**src/rtl/lcd_pkg.sv**
```systemverilog
// Shared HD44780 bus definitions: read-mode encodings, controller timing, FSM states.
package lcd_pkg;

  localparam logic [1:0] MODO_STATUS = 2'b00;
  localparam logic [1:0] MODO_DADO   = 2'b01;
  localparam logic [1:0] MODO_ESPERA = 2'b10;

  // Controller minimums in ns; cycle counts are derived from these at 50 MHz
  localparam int CLK_PERIODO_NS = 20;
  localparam int T_AS_NS        = 40;
  localparam int T_EH_NS        = 230;
  localparam int T_CICLO_NS     = 500;

  typedef enum logic [2:0] {
    OCIOSO,
    PREP,
    EN_ALTO,
    EN_BAIXO,
    CICLO,
    VERIFICA,
    FIM
  } estado_t;

  // Mode 11 has no meaning of its own and behaves as a plain status read
  function automatic logic [1:0] modo_norm(input logic [1:0] m);
    return (m == 2'b11) ? MODO_STATUS : m;
  endfunction

endpackage

```
**src/rtl/lcd_leitor_status_if.sv**
```systemverilog
// Request/result and LCD read-path signals of the status reader.
interface lcd_leitor_status_if;
  logic       req;
  logic [1:0] modo;
  logic       pronto;
  logic       feito;
  logic [7:0] dado_lido;
  logic       busy_flag;
  logic [6:0] end_cont;
  logic       timeout;
  logic [7:0] lcd_data_in;
  logic       lcd_rs;
  logic       lcd_rw;
  logic       lcd_en;
  logic       lcd_ativo;

  modport master (
    output req, modo, lcd_data_in,
    input  pronto, feito, dado_lido, busy_flag, end_cont, timeout,
    input  lcd_rs, lcd_rw, lcd_en, lcd_ativo
  );

  modport slave (
    input  req, modo, lcd_data_in,
    output pronto, feito, dado_lido, busy_flag, end_cont, timeout,
    output lcd_rs, lcd_rw, lcd_en, lcd_ativo
  );
endinterface

```
**src/rtl/lcd_ciclo_leitura.sv**
```systemverilog
// One HD44780 read strobe: setup, EN high (sample on last cycle), EN low recovery.
// RS/RW/ATIVO are taken on start and held until soltar, so polls keep the bus.
module lcd_ciclo_leitura
  import lcd_pkg::*;
#(
  parameter int T_AS_CYC = 3,
  parameter int T_EH_CYC = 12,
  parameter int T_EL_CYC = 15
) (
  input  logic       clk,
  input  logic       rst,
  input  logic       start,
  input  logic       rs,
  input  logic       soltar,
  input  logic [7:0] lcd_data_in,
  output logic       lcd_rs,
  output logic       lcd_rw,
  output logic       lcd_en,
  output logic       lcd_ativo,
  output logic [7:0] dado,
  output logic       amostra,
  output logic       fim
);

  localparam logic [7:0] AS_ULT = 8'(T_AS_CYC - 1);
  localparam logic [7:0] EH_ULT = 8'(T_EH_CYC - 1);
  localparam logic [7:0] EL_ULT = 8'(T_EL_CYC - 1);

  estado_t    estado, estado_prox;
  logic [7:0] cnt, cnt_prox;

  always_ff @(posedge clk or posedge rst) begin
    if (rst) begin
      estado <= OCIOSO;
      cnt    <= 8'd0;
      lcd_en <= 1'b0;
    end else begin
      estado <= estado_prox;
      cnt    <= cnt_prox;
      // EN comes straight from a flop so the strobe never glitches
      lcd_en <= (estado_prox == EN_ALTO);
    end
  end

  always_comb begin
    estado_prox = estado;
    cnt_prox    = cnt + 8'd1;
    amostra     = 1'b0;
    fim         = 1'b0;
    case (estado)
      OCIOSO: begin
        cnt_prox = 8'd0;
        if (start) estado_prox = PREP;
      end
      PREP: begin
        if (cnt == AS_ULT) begin
          estado_prox = EN_ALTO;
          cnt_prox    = 8'd0;
        end
      end
      EN_ALTO: begin
        if (cnt == EH_ULT) begin
          amostra     = 1'b1;
          estado_prox = EN_BAIXO;
          cnt_prox    = 8'd0;
        end
      end
      EN_BAIXO: begin
        if (cnt == EL_ULT) begin
          fim         = 1'b1;
          estado_prox = OCIOSO;
          cnt_prox    = 8'd0;
        end
      end
      default: begin
        estado_prox = OCIOSO;
        cnt_prox    = 8'd0;
      end
    endcase
  end

  always_ff @(posedge clk or posedge rst) begin
    if (rst) begin
      lcd_rs    <= 1'b0;
      lcd_rw    <= 1'b0;
      lcd_ativo <= 1'b0;
    end else if (start) begin
      lcd_rs    <= rs;
      lcd_rw    <= 1'b1;
      lcd_ativo <= 1'b1;
    end else if (soltar) begin
      lcd_rs    <= 1'b0;
      lcd_rw    <= 1'b0;
      lcd_ativo <= 1'b0;
    end
  end

  always_ff @(posedge clk or posedge rst) begin
    if (rst)          dado <= 8'h00;
    else if (amostra) dado <= lcd_data_in;
  end

endmodule

```
**src/rtl/lcd_leitor_status.sv**
```systemverilog
// HD44780 reader: status read, data read, or poll status until not busy / POLL_MAX reads.
module lcd_leitor_status
  import lcd_pkg::*;
#(
  parameter int T_AS_CYC = 3,
  parameter int T_EH_CYC = 12,
  parameter int T_EL_CYC = 15,
  parameter int POLL_MAX = 50000
) (
  input  logic                 clk,
  input  logic                 rst,
  lcd_leitor_status_if.slave   bus
);

  localparam logic [15:0] POLL_LIM = 16'(POLL_MAX);

  estado_t     estado, estado_prox;
  logic [1:0]  modo_q, modo_prox;
  logic [15:0] polls_q, polls_prox;
  logic        timeout_q, timeout_prox;
  logic        busy_q;
  logic [6:0]  end_q;
  logic        start, rs_sel, soltar, amostra, fim;

  lcd_ciclo_leitura #(
    .T_AS_CYC (T_AS_CYC),
    .T_EH_CYC (T_EH_CYC),
    .T_EL_CYC (T_EL_CYC)
  ) u_ciclo (
    .clk         (clk),
    .rst         (rst),
    .start       (start),
    .rs          (rs_sel),
    .soltar      (soltar),
    .lcd_data_in (bus.lcd_data_in),
    .lcd_rs      (bus.lcd_rs),
    .lcd_rw      (bus.lcd_rw),
    .lcd_en      (bus.lcd_en),
    .lcd_ativo   (bus.lcd_ativo),
    .dado        (bus.dado_lido),
    .amostra     (amostra),
    .fim         (fim)
  );

  always_ff @(posedge clk or posedge rst) begin
    if (rst) begin
      estado    <= OCIOSO;
      modo_q    <= MODO_STATUS;
      polls_q   <= 16'd0;
      timeout_q <= 1'b0;
    end else begin
      estado    <= estado_prox;
      modo_q    <= modo_prox;
      polls_q   <= polls_prox;
      timeout_q <= timeout_prox;
    end
  end

  // Data reads leave the last status snapshot untouched
  always_ff @(posedge clk or posedge rst) begin
    if (rst) begin
      busy_q <= 1'b0;
      end_q  <= 7'd0;
    end else if (amostra && (modo_q != MODO_DADO)) begin
      busy_q <= bus.lcd_data_in[7];
      end_q  <= bus.lcd_data_in[6:0];
    end
  end

  always_comb begin
    estado_prox  = estado;
    modo_prox    = modo_q;
    polls_prox   = polls_q;
    timeout_prox = timeout_q;
    start        = 1'b0;
    soltar       = 1'b0;
    rs_sel       = (modo_q == MODO_DADO);
    bus.pronto   = 1'b0;
    bus.feito    = 1'b0;
    case (estado)
      OCIOSO: begin
        bus.pronto = 1'b1;
        rs_sel     = (modo_norm(bus.modo) == MODO_DADO);
        if (bus.req) begin
          start        = 1'b1;
          modo_prox    = modo_norm(bus.modo);
          polls_prox   = 16'd0;
          timeout_prox = 1'b0;
          estado_prox  = CICLO;
        end
      end
      CICLO: begin
        if (fim) estado_prox = VERIFICA;
      end
      VERIFICA: begin
        if ((modo_q != MODO_ESPERA) || !busy_q) begin
          soltar      = 1'b1;
          estado_prox = FIM;
        end else begin
          if (polls_q < POLL_LIM) polls_prox = polls_q + 16'd1;
          if (polls_prox == POLL_LIM) begin
            timeout_prox = 1'b1;
            soltar       = 1'b1;
            estado_prox  = FIM;
          end else begin
            start       = 1'b1;
            estado_prox = CICLO;
          end
        end
      end
      FIM: begin
        bus.feito   = 1'b1;
        estado_prox = OCIOSO;
      end
      default: estado_prox = OCIOSO;
    endcase
  end

  assign bus.busy_flag = busy_q;
  assign bus.end_cont  = end_q;
  assign bus.timeout   = timeout_q;

endmodule

```
**src/flat_wrapper.sv**
```systemverilog
// flat-port wrapper written by rule: the top's interface ports become plain ports
module lcd_leitor_status_flat import lcd_pkg::*;
#(
  parameter int T_AS_CYC = 3,
  parameter int T_EH_CYC = 12,
  parameter int T_EL_CYC = 15,
  parameter int POLL_MAX = 50000
)
  (clk, rst, bus_req, bus_modo, bus_lcd_data_in, bus_pronto, bus_feito, bus_dado_lido, bus_busy_flag, bus_end_cont, bus_timeout, bus_lcd_rs, bus_lcd_rw, bus_lcd_en, bus_lcd_ativo);
  lcd_leitor_status_if bus_i ();
  input  logic clk;
  input  logic rst;
  input wire logic [$bits(bus_i.req)-1:0] bus_req;
  input wire logic [$bits(bus_i.modo)-1:0] bus_modo;
  input wire logic [$bits(bus_i.lcd_data_in)-1:0] bus_lcd_data_in;
  output wire logic [$bits(bus_i.pronto)-1:0] bus_pronto;
  output wire logic [$bits(bus_i.feito)-1:0] bus_feito;
  output wire logic [$bits(bus_i.dado_lido)-1:0] bus_dado_lido;
  output wire logic [$bits(bus_i.busy_flag)-1:0] bus_busy_flag;
  output wire logic [$bits(bus_i.end_cont)-1:0] bus_end_cont;
  output wire logic [$bits(bus_i.timeout)-1:0] bus_timeout;
  output wire logic [$bits(bus_i.lcd_rs)-1:0] bus_lcd_rs;
  output wire logic [$bits(bus_i.lcd_rw)-1:0] bus_lcd_rw;
  output wire logic [$bits(bus_i.lcd_en)-1:0] bus_lcd_en;
  output wire logic [$bits(bus_i.lcd_ativo)-1:0] bus_lcd_ativo;
  assign bus_i.req = bus_req;
  assign bus_i.modo = bus_modo;
  assign bus_i.lcd_data_in = bus_lcd_data_in;
  assign bus_pronto = bus_i.pronto;
  assign bus_feito = bus_i.feito;
  assign bus_dado_lido = bus_i.dado_lido;
  assign bus_busy_flag = bus_i.busy_flag;
  assign bus_end_cont = bus_i.end_cont;
  assign bus_timeout = bus_i.timeout;
  assign bus_lcd_rs = bus_i.lcd_rs;
  assign bus_lcd_rw = bus_i.lcd_rw;
  assign bus_lcd_en = bus_i.lcd_en;
  assign bus_lcd_ativo = bus_i.lcd_ativo;
  lcd_leitor_status #(.T_AS_CYC(T_AS_CYC), .T_EH_CYC(T_EH_CYC), .T_EL_CYC(T_EL_CYC), .POLL_MAX(POLL_MAX)) u_core (.clk(clk), .rst(rst), .bus(bus_i));
endmodule
```
**config.mk**
```make
export PLATFORM = asap7
export DESIGN_NAME = lcd_leitor_status_flat
export DESIGN_NICKNAME = d
export VERILOG_FILES = /design/src/rtl/lcd_pkg.sv /design/src/rtl/lcd_leitor_status_if.sv /design/src/rtl/lcd_ciclo_leitura.sv /design/src/rtl/lcd_leitor_status.sv /design/src/flat_wrapper.sv
export SDC_FILE = /design/constraint.sdc
export NUM_CORES = 1
export LEC_CHECK = 0
export BUFFER_PORTS_ARGS = -buffer_cell BUFx2_ASAP7_75t_R
export CAP_MARGIN = 20
export CELL_PAD_IN_SITES_DETAIL_PLACEMENT = 0
export CELL_PAD_IN_SITES_GLOBAL_PLACEMENT = 1
export CORE_AREA = 1 1 12 12.2
export CORNER = WC
export DETAILED_ROUTE_END_ITERATION = 7
export DIE_AREA = 0 0 13 13.2
export HOLD_SLACK_MARGIN = 8.0
export PLACE_DENSITY_LB_ADDON = 0.3
export SYNTH_ARGS = -nofsm -noshare
export SYNTH_HDL_FRONTEND = slang
export SYNTH_SLANG_ARGS = --single-unit
```
**constraint.sdc**
```tcl
# times in ps, capacitances in fF
create_clock -name clk -period 1300 [get_ports clk]
set_input_delay 65 -clock clk [delete_from_list [all_inputs] [get_ports clk]]
set_output_delay 65 -clock clk [all_outputs]
set_load 2 [all_outputs]
```
# [Word-level counts from Yosys, hierarchy flattened]
# Index checks and enable logic that the tools add are counted.
[totals] regBits=52 output_inout_bits=23 input_bits=13 wordCells=88
[op_classes] eq_ne=20 addsub=2 magnitude_cmp=1 n_mux=42 n_reduce_logical=11
[ops] cell="$mux 16" count=5
[ops] cell="$pmux 16 s2" count=1
[ops] cell="$mux 8" count=3
[ops] cell="$pmux 8 s3" count=1
[ops] cell="$mux 3" count=7
[ops] cell="$mux 1" count=19
[ops] cell="$add 16x1->16 const B" count=1
[ops] cell="$eq 16x16->1 const B" count=1
[ops] cell="$eq 8x4->1 const B" count=2
[ops] cell="$lt 16x16->1 const B" count=1
[ops] cell="$pmux 3 s4" count=1
[ops] cell="$eq 3x2->1 const B" count=3
[ops] cell="$eq 3x3->1 const B" count=3
[ops] cell="$pmux 3 s3" count=1
[ops] cell="$add 8x1->8 const B" count=1
[ops] cell="$eq 8x2->1 const B" count=1
[ops] cell="$logic_not 3->1" count=2
[ops] cell="$ne 2x1->1 const B" count=3
[ops] cell="$ne 2x2->1 const B" count=3
[ops] cell="$eq 2x1->1 const B" count=2
[ops] cell="$mux 2" count=2
[ops] cell="$pmux 1 s2" count=2
[ops] cell="$reduce_and 2->1" count=2
[ops] cell="$reduce_and 4->1" count=1
[ops] cell="other kinds (7)" count=8

# [Depth between registers and ports, before layout]
# Gate-level depths: netlist of the first run.
[depth] depth_word=11 ltp_mapped=10 depth_no_buf=7

# [Hierarchy]
# From an unflattened synthesis of the first run, not the netlist that was laid out.
[hier_totals] hier_cells=324 hier_area_um2=44.236
[modules_own_cells] module="lcd_leitor_status" cells_each=217 area_per_inst_um2=28.562 n_inst=1
[modules_own_cells] module="lcd_ciclo_leitura" cells_each=107 area_per_inst_um2=15.674 n_inst=1

# [Worst setup path before layout of the first run]
# OpenSTA, ideal clock, no wires.
[synth_timing] path_kind="register to register" from="register u_core.polls_q[3]" to="register u_core.u_ciclo.lcd_ativo" path_buffers=1 synth_period_minus_slack_ps=587.3 arrival_time_ps=574.0 setup_slack_ps=712.7 required_time_ps=1286.7 path_stages_with_launch=9 setup_ps=13.3 path_cell_list="DFFASRHQNx1 > BUFx6f > OR5x1 > OR5x1 > OR4x1 > AO22x1 > OA21x2 > OR5x1 > AO221x2"
[synth_via] elab_chain_cells=9
[synth_lines] element="start, declared" line_no="lcd_leitor_status.sv:19" source="logic [15:0] polls_q, polls_prox;"
[synth_lines] element="start signal, assigned" line_no="lcd_leitor_status.sv:54" source="polls_q <= polls_prox;"
[synth_lines] element="$add 16x1->16 / $lt 16x16->1 (equally long branches)" line_no="lcd_leitor_status.sv:100" source="if (polls_q < POLL_LIM) polls_prox = polls_q + 16'd1;"
[synth_lines] element="$mux 16 *" line_no="lcd_leitor_status.sv:100"
[synth_lines] element="$mux 16 *" line_no="lcd_leitor_status.sv:96" source="if ((modo_q != MODO_ESPERA) || !busy_q) begin"
[synth_lines] element="$mux 16 *" line_no="lcd_leitor_status.sv:80" source="case (estado)"
[synth_lines] element="$eq 16x16->1 *" line_no="lcd_leitor_status.sv:101" source="if (polls_prox == POLL_LIM) begin"
[synth_lines] element="$mux 1" line_no="lcd_leitor_status.sv:101"
[synth_lines] element="$mux 1" line_no="lcd_leitor_status.sv:96"
[synth_lines] element="$pmux 1 s2 / $mux 1 (equally long branches)" line_no="lcd_leitor_status.sv:80"
[synth_lines] element="$mux 1 / $reduce_bool 2->1 (equally long branches)"
[synth_lines] element="end signal, assigned" line_no="lcd_ciclo_leitura.sv:86" source="lcd_ativo <= 1'b0;"
[synth_lines] element="end signal, assigned" line_no="lcd_ciclo_leitura.sv:90" source="lcd_ativo <= 1'b1;"
[synth_lines] element="end signal, assigned" line_no="lcd_ciclo_leitura.sv:94" source="lcd_ativo <= 1'b0;"
[synth_lines] element="end, declared" line_no="lcd_ciclo_leitura.sv:19" source="output logic lcd_ativo,"
# Mark *: on every way between the ends. The rest lies on a longest branch, timed or not. The select of a mux whose other input is x is not followed.
# A chain may end at the register's enable or synchronous reset.

# [Worst setup path in the final report of the first run]
# Same ends and word-level chain as after synthesis.

==> flow_metrics.env, run 1 <==
export IMPL_worstSetupStartpointType="register"
export IMPL_syn2layout_area_growth_pct=17.83
export IMPL_hold_viol=0
export IMPL_syn_cell_area_sq_um=42.44
export IMPL_ant_nets=0
export IMPL_start_util=0.3498
export IMPL_powerDensity_mw_per_mm2=2459
export IMPL_syn_avg_cell_area_sq_um=0.1401
export IMPL_die_y_um=13.20
export IMPL_cts_path_max_buffers=2
export IMPL_dpl_hpwl_um=584.7
export IMPL_critPathArrivalTime_ps=706
export IMPL_track_usage=0.05854
export IMPL_worst_slew_pin_slew_ps=229.5
export IMPL_num_vias=3035
export IMPL_fmax_ghz=1.612
export IMPL_via_per_inst=6.416
export IMPL_place_congestion=0.5309
export IMPL_power_total_w=0.0001230
export IMPL_cap_viol_max_count=0
export IMPL_fin_nets=403
export IMPL_synth_top_cell_by_area="DFFASRHQNx1"
export IMPL_fillers=627
export IMPL_synthDistinctLibCells=31
export IMPL_seqPwrFrac=0.447
export IMPL_required_ps=1386
export IMPL_gr_usage_m2=0.1395
export IMPL_tns_ps=0
export IMPL_port_buffers=35
export IMPL_cts_tree="built"
export IMPL_p_comb_frac=0.388
export IMPL_synthArstFlopShare=1.000
export IMPL_clkSinkCount=51
export IMPL_ys_ff_latch=51
export IMPL_p_switching_w=0.00004540
export IMPL_cts_made_buffers=5
export IMPL_grt_use_m3=0.1117
export IMPL_drcViolationCount=0
export IMPL_hold_path_class="input port to register"
export IMPL_internal_power_w=0.00007712
export IMPL_placed_cell_area_sq_um=48.41
export IMPL_synthCells=303
export IMPL_grt_overflow=0
export IMPL_post_route_min_period_ps=620.2
export IMPL_grt_pass1_vias=2745
export IMPL_switching_share=0.3691
export IMPL_drive_gt1_frac=0.3043
export IMPL_gr_usage_m4=0.01792
export IMPL_cts_resized=0
export IMPL_die_area_sq_um=171.6
export IMPL_ios=36
export IMPL_rows=41
export IMPL_seqCellArea_sq_um=19.33
export IMPL_clkSlewWorstSetupHoldPaths_ps=45
export IMPL_p_leak_nw=475.1
export IMPL_crit_path_end_kind="register"
export IMPL_cts_root_buf="BUFx4"
export IMPL_wl_per_cell_um=1.683
export IMPL_pwr_share_clk=0.165
export IMPL_vdd_drop_max_mv=1.307
export IMPL_post_route_period_util=0.4771
export IMPL_clock_latency_ps=85
export IMPL_critical_path_class="register to register"
export IMPL_grt_pass1_wl_mm=1.308
export IMPL_cp_max_fo=8
export IMPL_synth_area_leaders="DFFASRHQNx1, OA21x2, NAND2x1"
export IMPL_drt_wl_total_um=796
export IMPL_htreeDepth=2
export IMPL_synth_top_flop_cell="DFFASRHQNx1"
export IMPL_drv_slew=0
export IMPL_ys_warn_count=1
export IMPL_firstDrtPassIters=4
export IMPL_yosysTopAreaCellShare=0.4555
export IMPL_fp_dieW_um=13
export IMPL_core_area_sq_um=121.3
export IMPL_drtIter0Drc=93
export IMPL_final_util=0.4121
export IMPL_rsz0062_at_grt="false"
export IMPL_diodes=0
export IMPL_design_area_sq_um=50.01
export IMPL_multi_input_area_sq_um=20.02
export IMPL_yosysSeqAreaShare=0.4555
export IMPL_setup_violations=0
export IMPL_grt_busiest_layer="M2"
export IMPL_slew_headroom=0.2827
export IMPL_status="complete, no violations"
export IMPL_grt_max_degree=34
export IMPL_finalClockSkew_ps=6.716
## metal layers
metal | wire length, um | share of wire | vias up
M7 | 0 | 0 | -
M6 | 0 | 0 | 0
M5 | 28 | 0.035 | 0
M4 | 65 | 0.082 | 34
M3 | 385 | 0.48 | 148
M2 | 316 | 0.40 | 1705
M1 | - | - | 1148
## what timing repair did
action	in CTS	in global routing
endpoints found under the hold margin	27	0
hold buffers	10	0
setup buffers	0	0
## stage by stage
| step | hold WS (ps) | setup slack [ps] | cells |
|---|---|---|---|
| final | 23.30 | 679.8 | 473 |
| after global routing | 20.16 | 666.4 | 473 |
| after detailed placement | 86.26 | 682.6 | 455 |
| after floorplan | 76.96 | 712.7 | 353 |
| after CTS | 20.73 | 682.3 | 473 |
| after global placement | 85.01 | 686.0 | 455 |
## power by group through the flow
stage          Sequential, W  Combinational [W]   Clock, W
2_1_floorplan      0.0000524          0.0000406          0
3_3_place_gp       0.0000559          0.0000475          0
3_5_place_dp       0.0000560          0.0000476          0
4_1_cts            0.0000551          0.0000482  0.0000210
5_1_grt            0.0000561          0.0000509  0.0000220
6_report           0.0000550          0.0000477  0.0000203
## cells by family (layout without fill, tap and decap cells)
group	after synthesis	in the layout	synth area share
buf+inv	57	95	0.07180
xor+xnor	9	9	0.03401
other cells	1	51	0.001031
flops	51	51	0.4555
compound gates	69	69	0.1841
simple gates	116	116	0.2535
## cells in the mapped netlist (all sizes together), types with 3 or more instances
cell	instances
OR5	7
AND4	4
DFFASRHQN	51
OR3	18
AND3	16
AOI21	5
AND2	12
OR2	15
NAND2	22
BUF	16
OR4	10
INV	41
AO22	3
NOR2	10
XNOR2	6
OA21	21
AO21	15
XOR2	3
OAI22	8
OAI21	10
## placed cells by master, fill, tap and decap left out, drive strengths merged
master and count:
BUF 52, DFFASRHQN 51, TIEHI 51, INV 43, NAND2 22, OA21 21
OR3 18, AND3 16, AO21 15, OR2 15, AND2 12, NOR2 10
OAI21 10, OR4 10, OAI22 8, OR5 7, XNOR2 6, AOI21 5
AND4 4, AO22 3, XOR2 3, OA211 2, NOR3 2, AO221 2
AO211 1, AOI22 1, AO32 1
## cell type report
class | instances | area share
inverters | 41 | 0.03615
well taps | 82 | 0.04781
repair buffers | 46 | 0.06706
flip-flops and latches | 51 | 0.3866
multi-input cells | 194 | 0.4003
clock inverters | 2 | 0.003790
tie cells | 51 | 0.04461
clock buffers | 6 | 0.01370
## critical path, stage by stage (launching register included)
cell,delay (ps)
DFFASRHQNx1,138
OR5x1,106
OR5x1,100
OR4x1,63
AO22x1,41
OA21x2,27
OR5x1,85
AO221x2,59
## worst paths after layout
check / cells past startpoint / endpoint / slack, ps / startpoint
setup / recovery: 7 / u_core.u_ciclo.lcd_ativo / 680 / u_core.polls_q[3]
hold / removal: 4 / u_core.modo_q[1] / 23 / bus_modo[1]
setup reg to reg: 7 / u_core.u_ciclo.lcd_ativo / 680 / u_core.polls_q[3]
hold reg to reg: 1 / u_core.bus.timeout / 86 / u_core.bus.timeout
max in group asynchronous: 4 / u_core.polls_q[0] / 1090 / rst
min in group asynchronous: 3 / u_core.u_ciclo.dado[1] / 27 / rst
## registers in the layout (all words and copies together) (netlist names)
register,cells
u_core.u_ciclo.estado,2
u_core.bus.timeout,1
u_core.u_ciclo.lcd_rs,1
u_core.u_ciclo.lcd_en,1
u_core.modo_q,2
u_core.bus.end_cont,7
u_core.polls_q,16
u_core.u_ciclo.dado,8
u_core.u_ciclo.lcd_ativo,1
u_core.bus.busy_flag,1
u_core.estado,3
u_core.u_ciclo.cnt,8
Note: power is estimated with default switching activity, not from simulation.
==> run 2, diff against run 1 <==
Clock period 1300 ps to 580 ps, I/O delays scaled along.
==> flow_metrics.env, run 2 (same netlist as run 1, synthesis figures left out) <==
export IMPL_status="complete, no violations"
export IMPL_worst_slew_pin_slew_ps=254.4
export IMPL_layout_setup_ws_ps=15.95
export IMPL_hold_path_class="input port to register"
export IMPL_grt_pass1_vias=2911
export IMPL_fin_nets=437
export IMPL_cts_root_buf="BUFx4"
export IMPL_vdd_drop_max_mv=3.739
export IMPL_grt_max_degree=40
export IMPL_slew_headroom=0.2050
export IMPL_drcViolationCount=0
export IMPL_drt_wl_total_um=842
export IMPL_wl_m3_um=402
export IMPL_mostFrequentLayoutCell="BUFx2"
export IMPL_grt_overflow=0
export IMPL_place_congestion=0.5312
export IMPL_critical_path_cell_chain="OR5x1, OR5x1, NOR3x1, XNOR2x2, OR4x1, OR4x1, OAI22x1"
export IMPL_firstDrtPassIters=4
export IMPL_finalClockSkew_ps=6.243
export IMPL_fp_dieW_um=13
export IMPL_ios=36
export IMPL_cts_made_buffers=5
export IMPL_final_util=0.4325
export IMPL_powerDensity_mw_per_mm2=5376
export IMPL_clock_latency_ps=86
export IMPL_dpl_hpwl_um=642.7
export IMPL_p_leak_nw=514.7
export IMPL_cts_tree="built"
export IMPL_post_route_period_util=0.9725
export IMPL_min_path_cells=4
export IMPL_worstSetupStartpointType="register"
export IMPL_diodes=0
export IMPL_path_depth=7
export IMPL_max_stage_delay_ps=106
export IMPL_critPathArrivalTime_ps=619
export IMPL_reg2reg_depth=7
export IMPL_drtIter0Drc=56
export IMPL_critical_path_class="register to register"
export IMPL_core_area_sq_um=121.3
export IMPL_post_route_min_period_ps=564.1
export IMPL_rows=41
export IMPL_crit_path_end_kind="register"
export IMPL_port_buffers=35
export IMPL_clkSinkCount=51
export IMPL_largest_register_ffs=16
export IMPL_layout_common_cells="BUFx2, DFFASRHQNx1, TIEHIx1"
export IMPL_die_y_um=13.20
export IMPL_fmax_ghz=1.773
export IMPL_wl_per_cell_um=1.661
export IMPL_dp_slack_ps=19.82
export IMPL_setup_violations=0
export IMPL_num_vias=3106
export IMPL_cts_path_max_buffers=2
export IMPL_hold_viol=0
export IMPL_required_ps=635
export IMPL_critPathTopFamily="simple AND/OR/NAND/NOR gates"
export IMPL_post_cts_setup_buffer_count=0
export IMPL_syn2layout_area_growth_pct=23.67
export IMPL_top_register="u_core.polls_q"
export IMPL_m4_length_um=62
export IMPL_rsz0062_at_grt="false"
export IMPL_clkSlewWorstSetupHoldPaths_ps=45
export IMPL_tns_ps=0
export IMPL_crit_buf_inv=0
export IMPL_cp_max_fo=4
export IMPL_track_usage=0.06201
export IMPL_via_per_inst=6.126
export IMPL_cap_viol_max_count=0
export IMPL_htreeDepth=2
export IMPL_slowest_stage="DFFASRHQNx1"
export IMPL_die_area_sq_um=171.6
export IMPL_start_util=0.3498
export IMPL_drv_slew=0
export IMPL_top_regs="u_core.polls_q: 16 flops, u_core.u_ciclo.cnt: 8 flops, u_core.u_ciclo.dado: 8 flops"
export IMPL_drt_m2_wl_um=352
export IMPL_drive_gt1_frac=0.3600
export IMPL_ant_nets=0
export IMPL_grt_pass1_wl_mm=1.379
[run 2: changes by cell type in the layout (fill, tap and decap cells not counted), sizes merged]
cell / change
BUF: +34
[run 2: tightest hold or removal path: cells and delay by family]
family	cells	cell delay (ps)
buffers and inverters	2	50
AO/OA/AOI/OAI	1	24
AND/OR/NAND/NOR	1	34
[run 2: stage by stage]
stage | instances | power (W) | instance area [sq um] | hold slack (ps)
2_1_floorplan | 353 | 0.0002080 | 44.63 | 40.96
3_3_place_gp | 475 | 0.0002355 | 49.86 | 69.19
3_5_place_dp | 475 | 0.0002360 | 49.86 | 68.17
4_1_cts | 507 | 0.0002840 | 52.49 | 17.50
5_1_grt | 507 | 0.0002944 | 52.49 | 15.24
6_report | 507 | 0.0002822 | 52.49 | 19.98
[run 2: metal layers]
metal,share of wire,global-route usage,up-vias
M1,-,-,1216
M2,0.42,0.1496,1735
M3,0.48,0.1197,133
M4,0.074,0.01533,22
M5,0.030,0.02027,0
M6,0,0,0
M7,0,0,-
[run 2: path summary, 6_finish.rpt]
path | start | to | slack, ps
hold / removal | bus_lcd_data_in[3] | u_core.u_ciclo.dado[3] | 20
setup reg to reg | u_core.polls_q[3] | u_core.bus.timeout | 16
hold reg to reg | u_core.bus.timeout | u_core.bus.timeout | 84
min in group asynchronous | rst | u_core.u_ciclo.dado[0] | 27
setup / recovery | u_core.polls_q[3] | u_core.bus.timeout | 16
max in group asynchronous | rst | u_core.polls_q[9] | 394
[run 2: what timing repair did]
item | 4_1_cts | 5_1_grt
endpoints found under the hold margin | 55 | 0
resized for setup | 0 | 0
hold buffers | 24 | 0
[run 2: cell type report]
| type | count | area (sq um) |
|---|---|---|
| clock inverters | 2 | 0.1895 |
| well taps | 82 | 2.391 |
| fillers | 656 | 68.86 |
| repair buffers | 80 | 5.832 |
| multi-input cells | 194 | 20.02 |
| tie cells | 51 | 2.231 |
| clock buffers | 6 | 0.6853 |
| inverters | 41 | 1.808 |
| flip-flops and latches | 51 | 19.33 |
[run 2: where the power goes]
group	total, W	switching (W)	internal [W]
Clock	0.0000457	0.0000273	0.0000184
Combinational	0.000118	0.0000574	0.0000602
Sequential	0.000118	0.0000193	0.0000990
Total	0.000282	0.000104	0.000178
==> run 3, diff against run 2 <==
==> constraint.sdc (replaced) <==
# times in ps, capacitances in fF
create_clock -name clk -period 580 [get_ports clk]
set_input_delay 116 -clock clk [delete_from_list [all_inputs] [get_ports clk]]
set_output_delay 116 -clock clk [all_outputs]
set_load 2 [all_outputs]
==> flow_metrics.env, run 3 (same netlist as run 1, synthesis figures left out) <==
export IMPL_num_vias=3016
export IMPL_hold_path_class="input port to register"
export IMPL_cts_resized=0
export IMPL_placed_cell_area_sq_um=49.98
export IMPL_required_ps=666
export IMPL_finalClockSkew_ps=6.331
export IMPL_top_register="u_core.polls_q"
export IMPL_cts_path_max_buffers=2
export IMPL_cts_made_buffers=5
export IMPL_critPathArrivalTime_ps=649
export IMPL_ios=36
export IMPL_critical_path_class="register to register"
export IMPL_ant_nets=0
export IMPL_grt_pass1_vias=2754
export IMPL_fin_nets=414
export IMPL_core_area_sq_um=121.3
export IMPL_p_leak_nw=490.8
export IMPL_post_route_period_util=0.9705
export IMPL_hold_viol=0
export IMPL_clock_latency_ps=86
export IMPL_die_y_um=13.20
export IMPL_start_util=0.3498
export IMPL_grt_overflow=0
export IMPL_drt_wl_total_um=812
export IMPL_top_regs="u_core.polls_q: 16 flops, u_core.u_ciclo.cnt: 8 flops, u_core.u_ciclo.dado: 8 flops"
export IMPL_clkSinkCount=51
export IMPL_dp_slack_ps=17.58
export IMPL_vdd_drop_max_mv=3.504
export IMPL_htreeDepth=2
export IMPL_multi_input_area_sq_um=20.02
export IMPL_fillers=620
export IMPL_diodes=0
export IMPL_design_area_sq_um=50.97
export IMPL_setup_violations=0
export IMPL_instances_no_fill=484
export IMPL_crit_path_end_kind="register"
export IMPL_final_util=0.4200
export IMPL_grt_max_degree=34
export IMPL_worst_slew_pin_slew_ps=217.3
export IMPL_port_buffers=35
export IMPL_cts_tree="built"
export IMPL_cap_viol_max_count=0
export IMPL_slew_headroom=0.3210
export IMPL_drt_m2_wl_um=340
export IMPL_fmax_ghz=1.777
export IMPL_cts_root_buf="BUFx4"
export IMPL_syn2layout_area_growth_pct=20.10
export IMPL_rsz0062_at_grt="false"
export IMPL_firstDrtPassIters=3
export IMPL_drv_slew=0
export IMPL_dp_cells=476
export IMPL_place_congestion=0.5322
export IMPL_worstSetupStartpointType="register"
export IMPL_via_per_inst=6.231
export IMPL_mostFrequentLayoutCell="BUFx2"
export IMPL_seqCellArea_sq_um=19.33
export IMPL_wl_m3_um=385
export IMPL_post_route_min_period_ps=562.9
export IMPL_m4_length_um=64
export IMPL_cp_max_fo=4
export IMPL_dpl_hpwl_um=627.1
export IMPL_largest_register_ffs=16
export IMPL_clkSlewWorstSetupHoldPaths_ps=47
export IMPL_fp_dieW_um=13
export IMPL_ctsHoldBuffers=0
export IMPL_track_usage=0.05944
export IMPL_drcViolationCount=0
export IMPL_rows=41
export IMPL_drive_gt1_frac=0.3234
export IMPL_status="complete, no violations"
export IMPL_post_cts_setup_buffer_count=0
export IMPL_powerDensity_mw_per_mm2=5412
export IMPL_drtIter0Drc=75
export IMPL_die_area_sq_um=171.6
export IMPL_layout_common_cells="BUFx2, DFFASRHQNx1, TIEHIx1"
export IMPL_wl_per_cell_um=1.678
export IMPL_layout_setup_ws_ps=17.13
export IMPL_grt_pass1_wl_mm=1.334
export IMPL_tns_ps=0
-- run 3: changes by cell type in the layout (fill, tap and decap cells not counted) --
cell / change
INVx3: +1
BUFx8: -1
BUFx2: -24
INVx5: -1
CKINVDCx5p33: +1
BUFx5: +1
-- run 3: final timing paths --
| check | start | slack, ps | depth (start not counted) | endpoint |
|---|---|---|---|---|
| setup reg to reg | u_core.polls_q[3] | 17 | 7 | u_core.u_ciclo.lcd_ativo |
| min in group asynchronous | rst | 72 | 2 | u_core.u_ciclo.dado[0] |
| setup / recovery | u_core.polls_q[3] | 17 | 7 | u_core.u_ciclo.lcd_ativo |
| hold reg to reg | u_core.modo_q[1] | 86 | 1 | u_core.modo_q[1] |
| max in group asynchronous | rst | 357 | 3 | u_core.polls_q[12] |
| hold / removal | bus_modo[0] | 54 | 3 | u_core.modo_q[1] |
-- run 3: routing by layer --
metal,up-vias,share of wire,global-route usage
M1,1170,-,-
M2,1678,0.42,0.1517
M3,145,0.47,0.1098
M4,23,0.079,0.01462
M5,0,0.027,0.01744
M6,0,0,0
M7,-,0,0
-- run 3: power by group --
| group | switching (W) | internal, W |
|---|---|---|
| combinational | 0.0000565 | 0.0000582 |
| sequential | 0.0000192 | 0.0000990 |
| clock | 0.0000278 | 0.0000147 |
-- run 3: per-stage QoR --
| stage | hold WS [ps] | power [W] |
|---|---|---|
| CTS | 50.88 | 0.0002787 |
| detailed placement | 87.30 | 0.0002363 |
| global placement | 85.57 | 0.0002358 |
| finish | 54.41 | 0.0002759 |
| floorplan | 79.56 | 0.0002080 |
| global route | 49.09 | 0.0002894 |
-- run 3: worst max-delay path: stages, from the launching register on --
cell and delay (ps):
DFFASRHQNx1 108, OR5x1 94, OR5x1 88, OR4x1 63, AO22x1 40, OA21x2 26
OR5x1 85, AO221x2 58
-- run 3: area by class of cell --
type	instances	share of cell area
Clock buffer	5	0.01001
Clock inverter	3	0.009439
Inverter	41	0.03547
Multi-Input combinational cell	194	0.3927
Sequential cell	51	0.3793
Tap cell	82	0.04691
Tie cell	51	0.04376
Timing Repair Buffer	57	0.08238
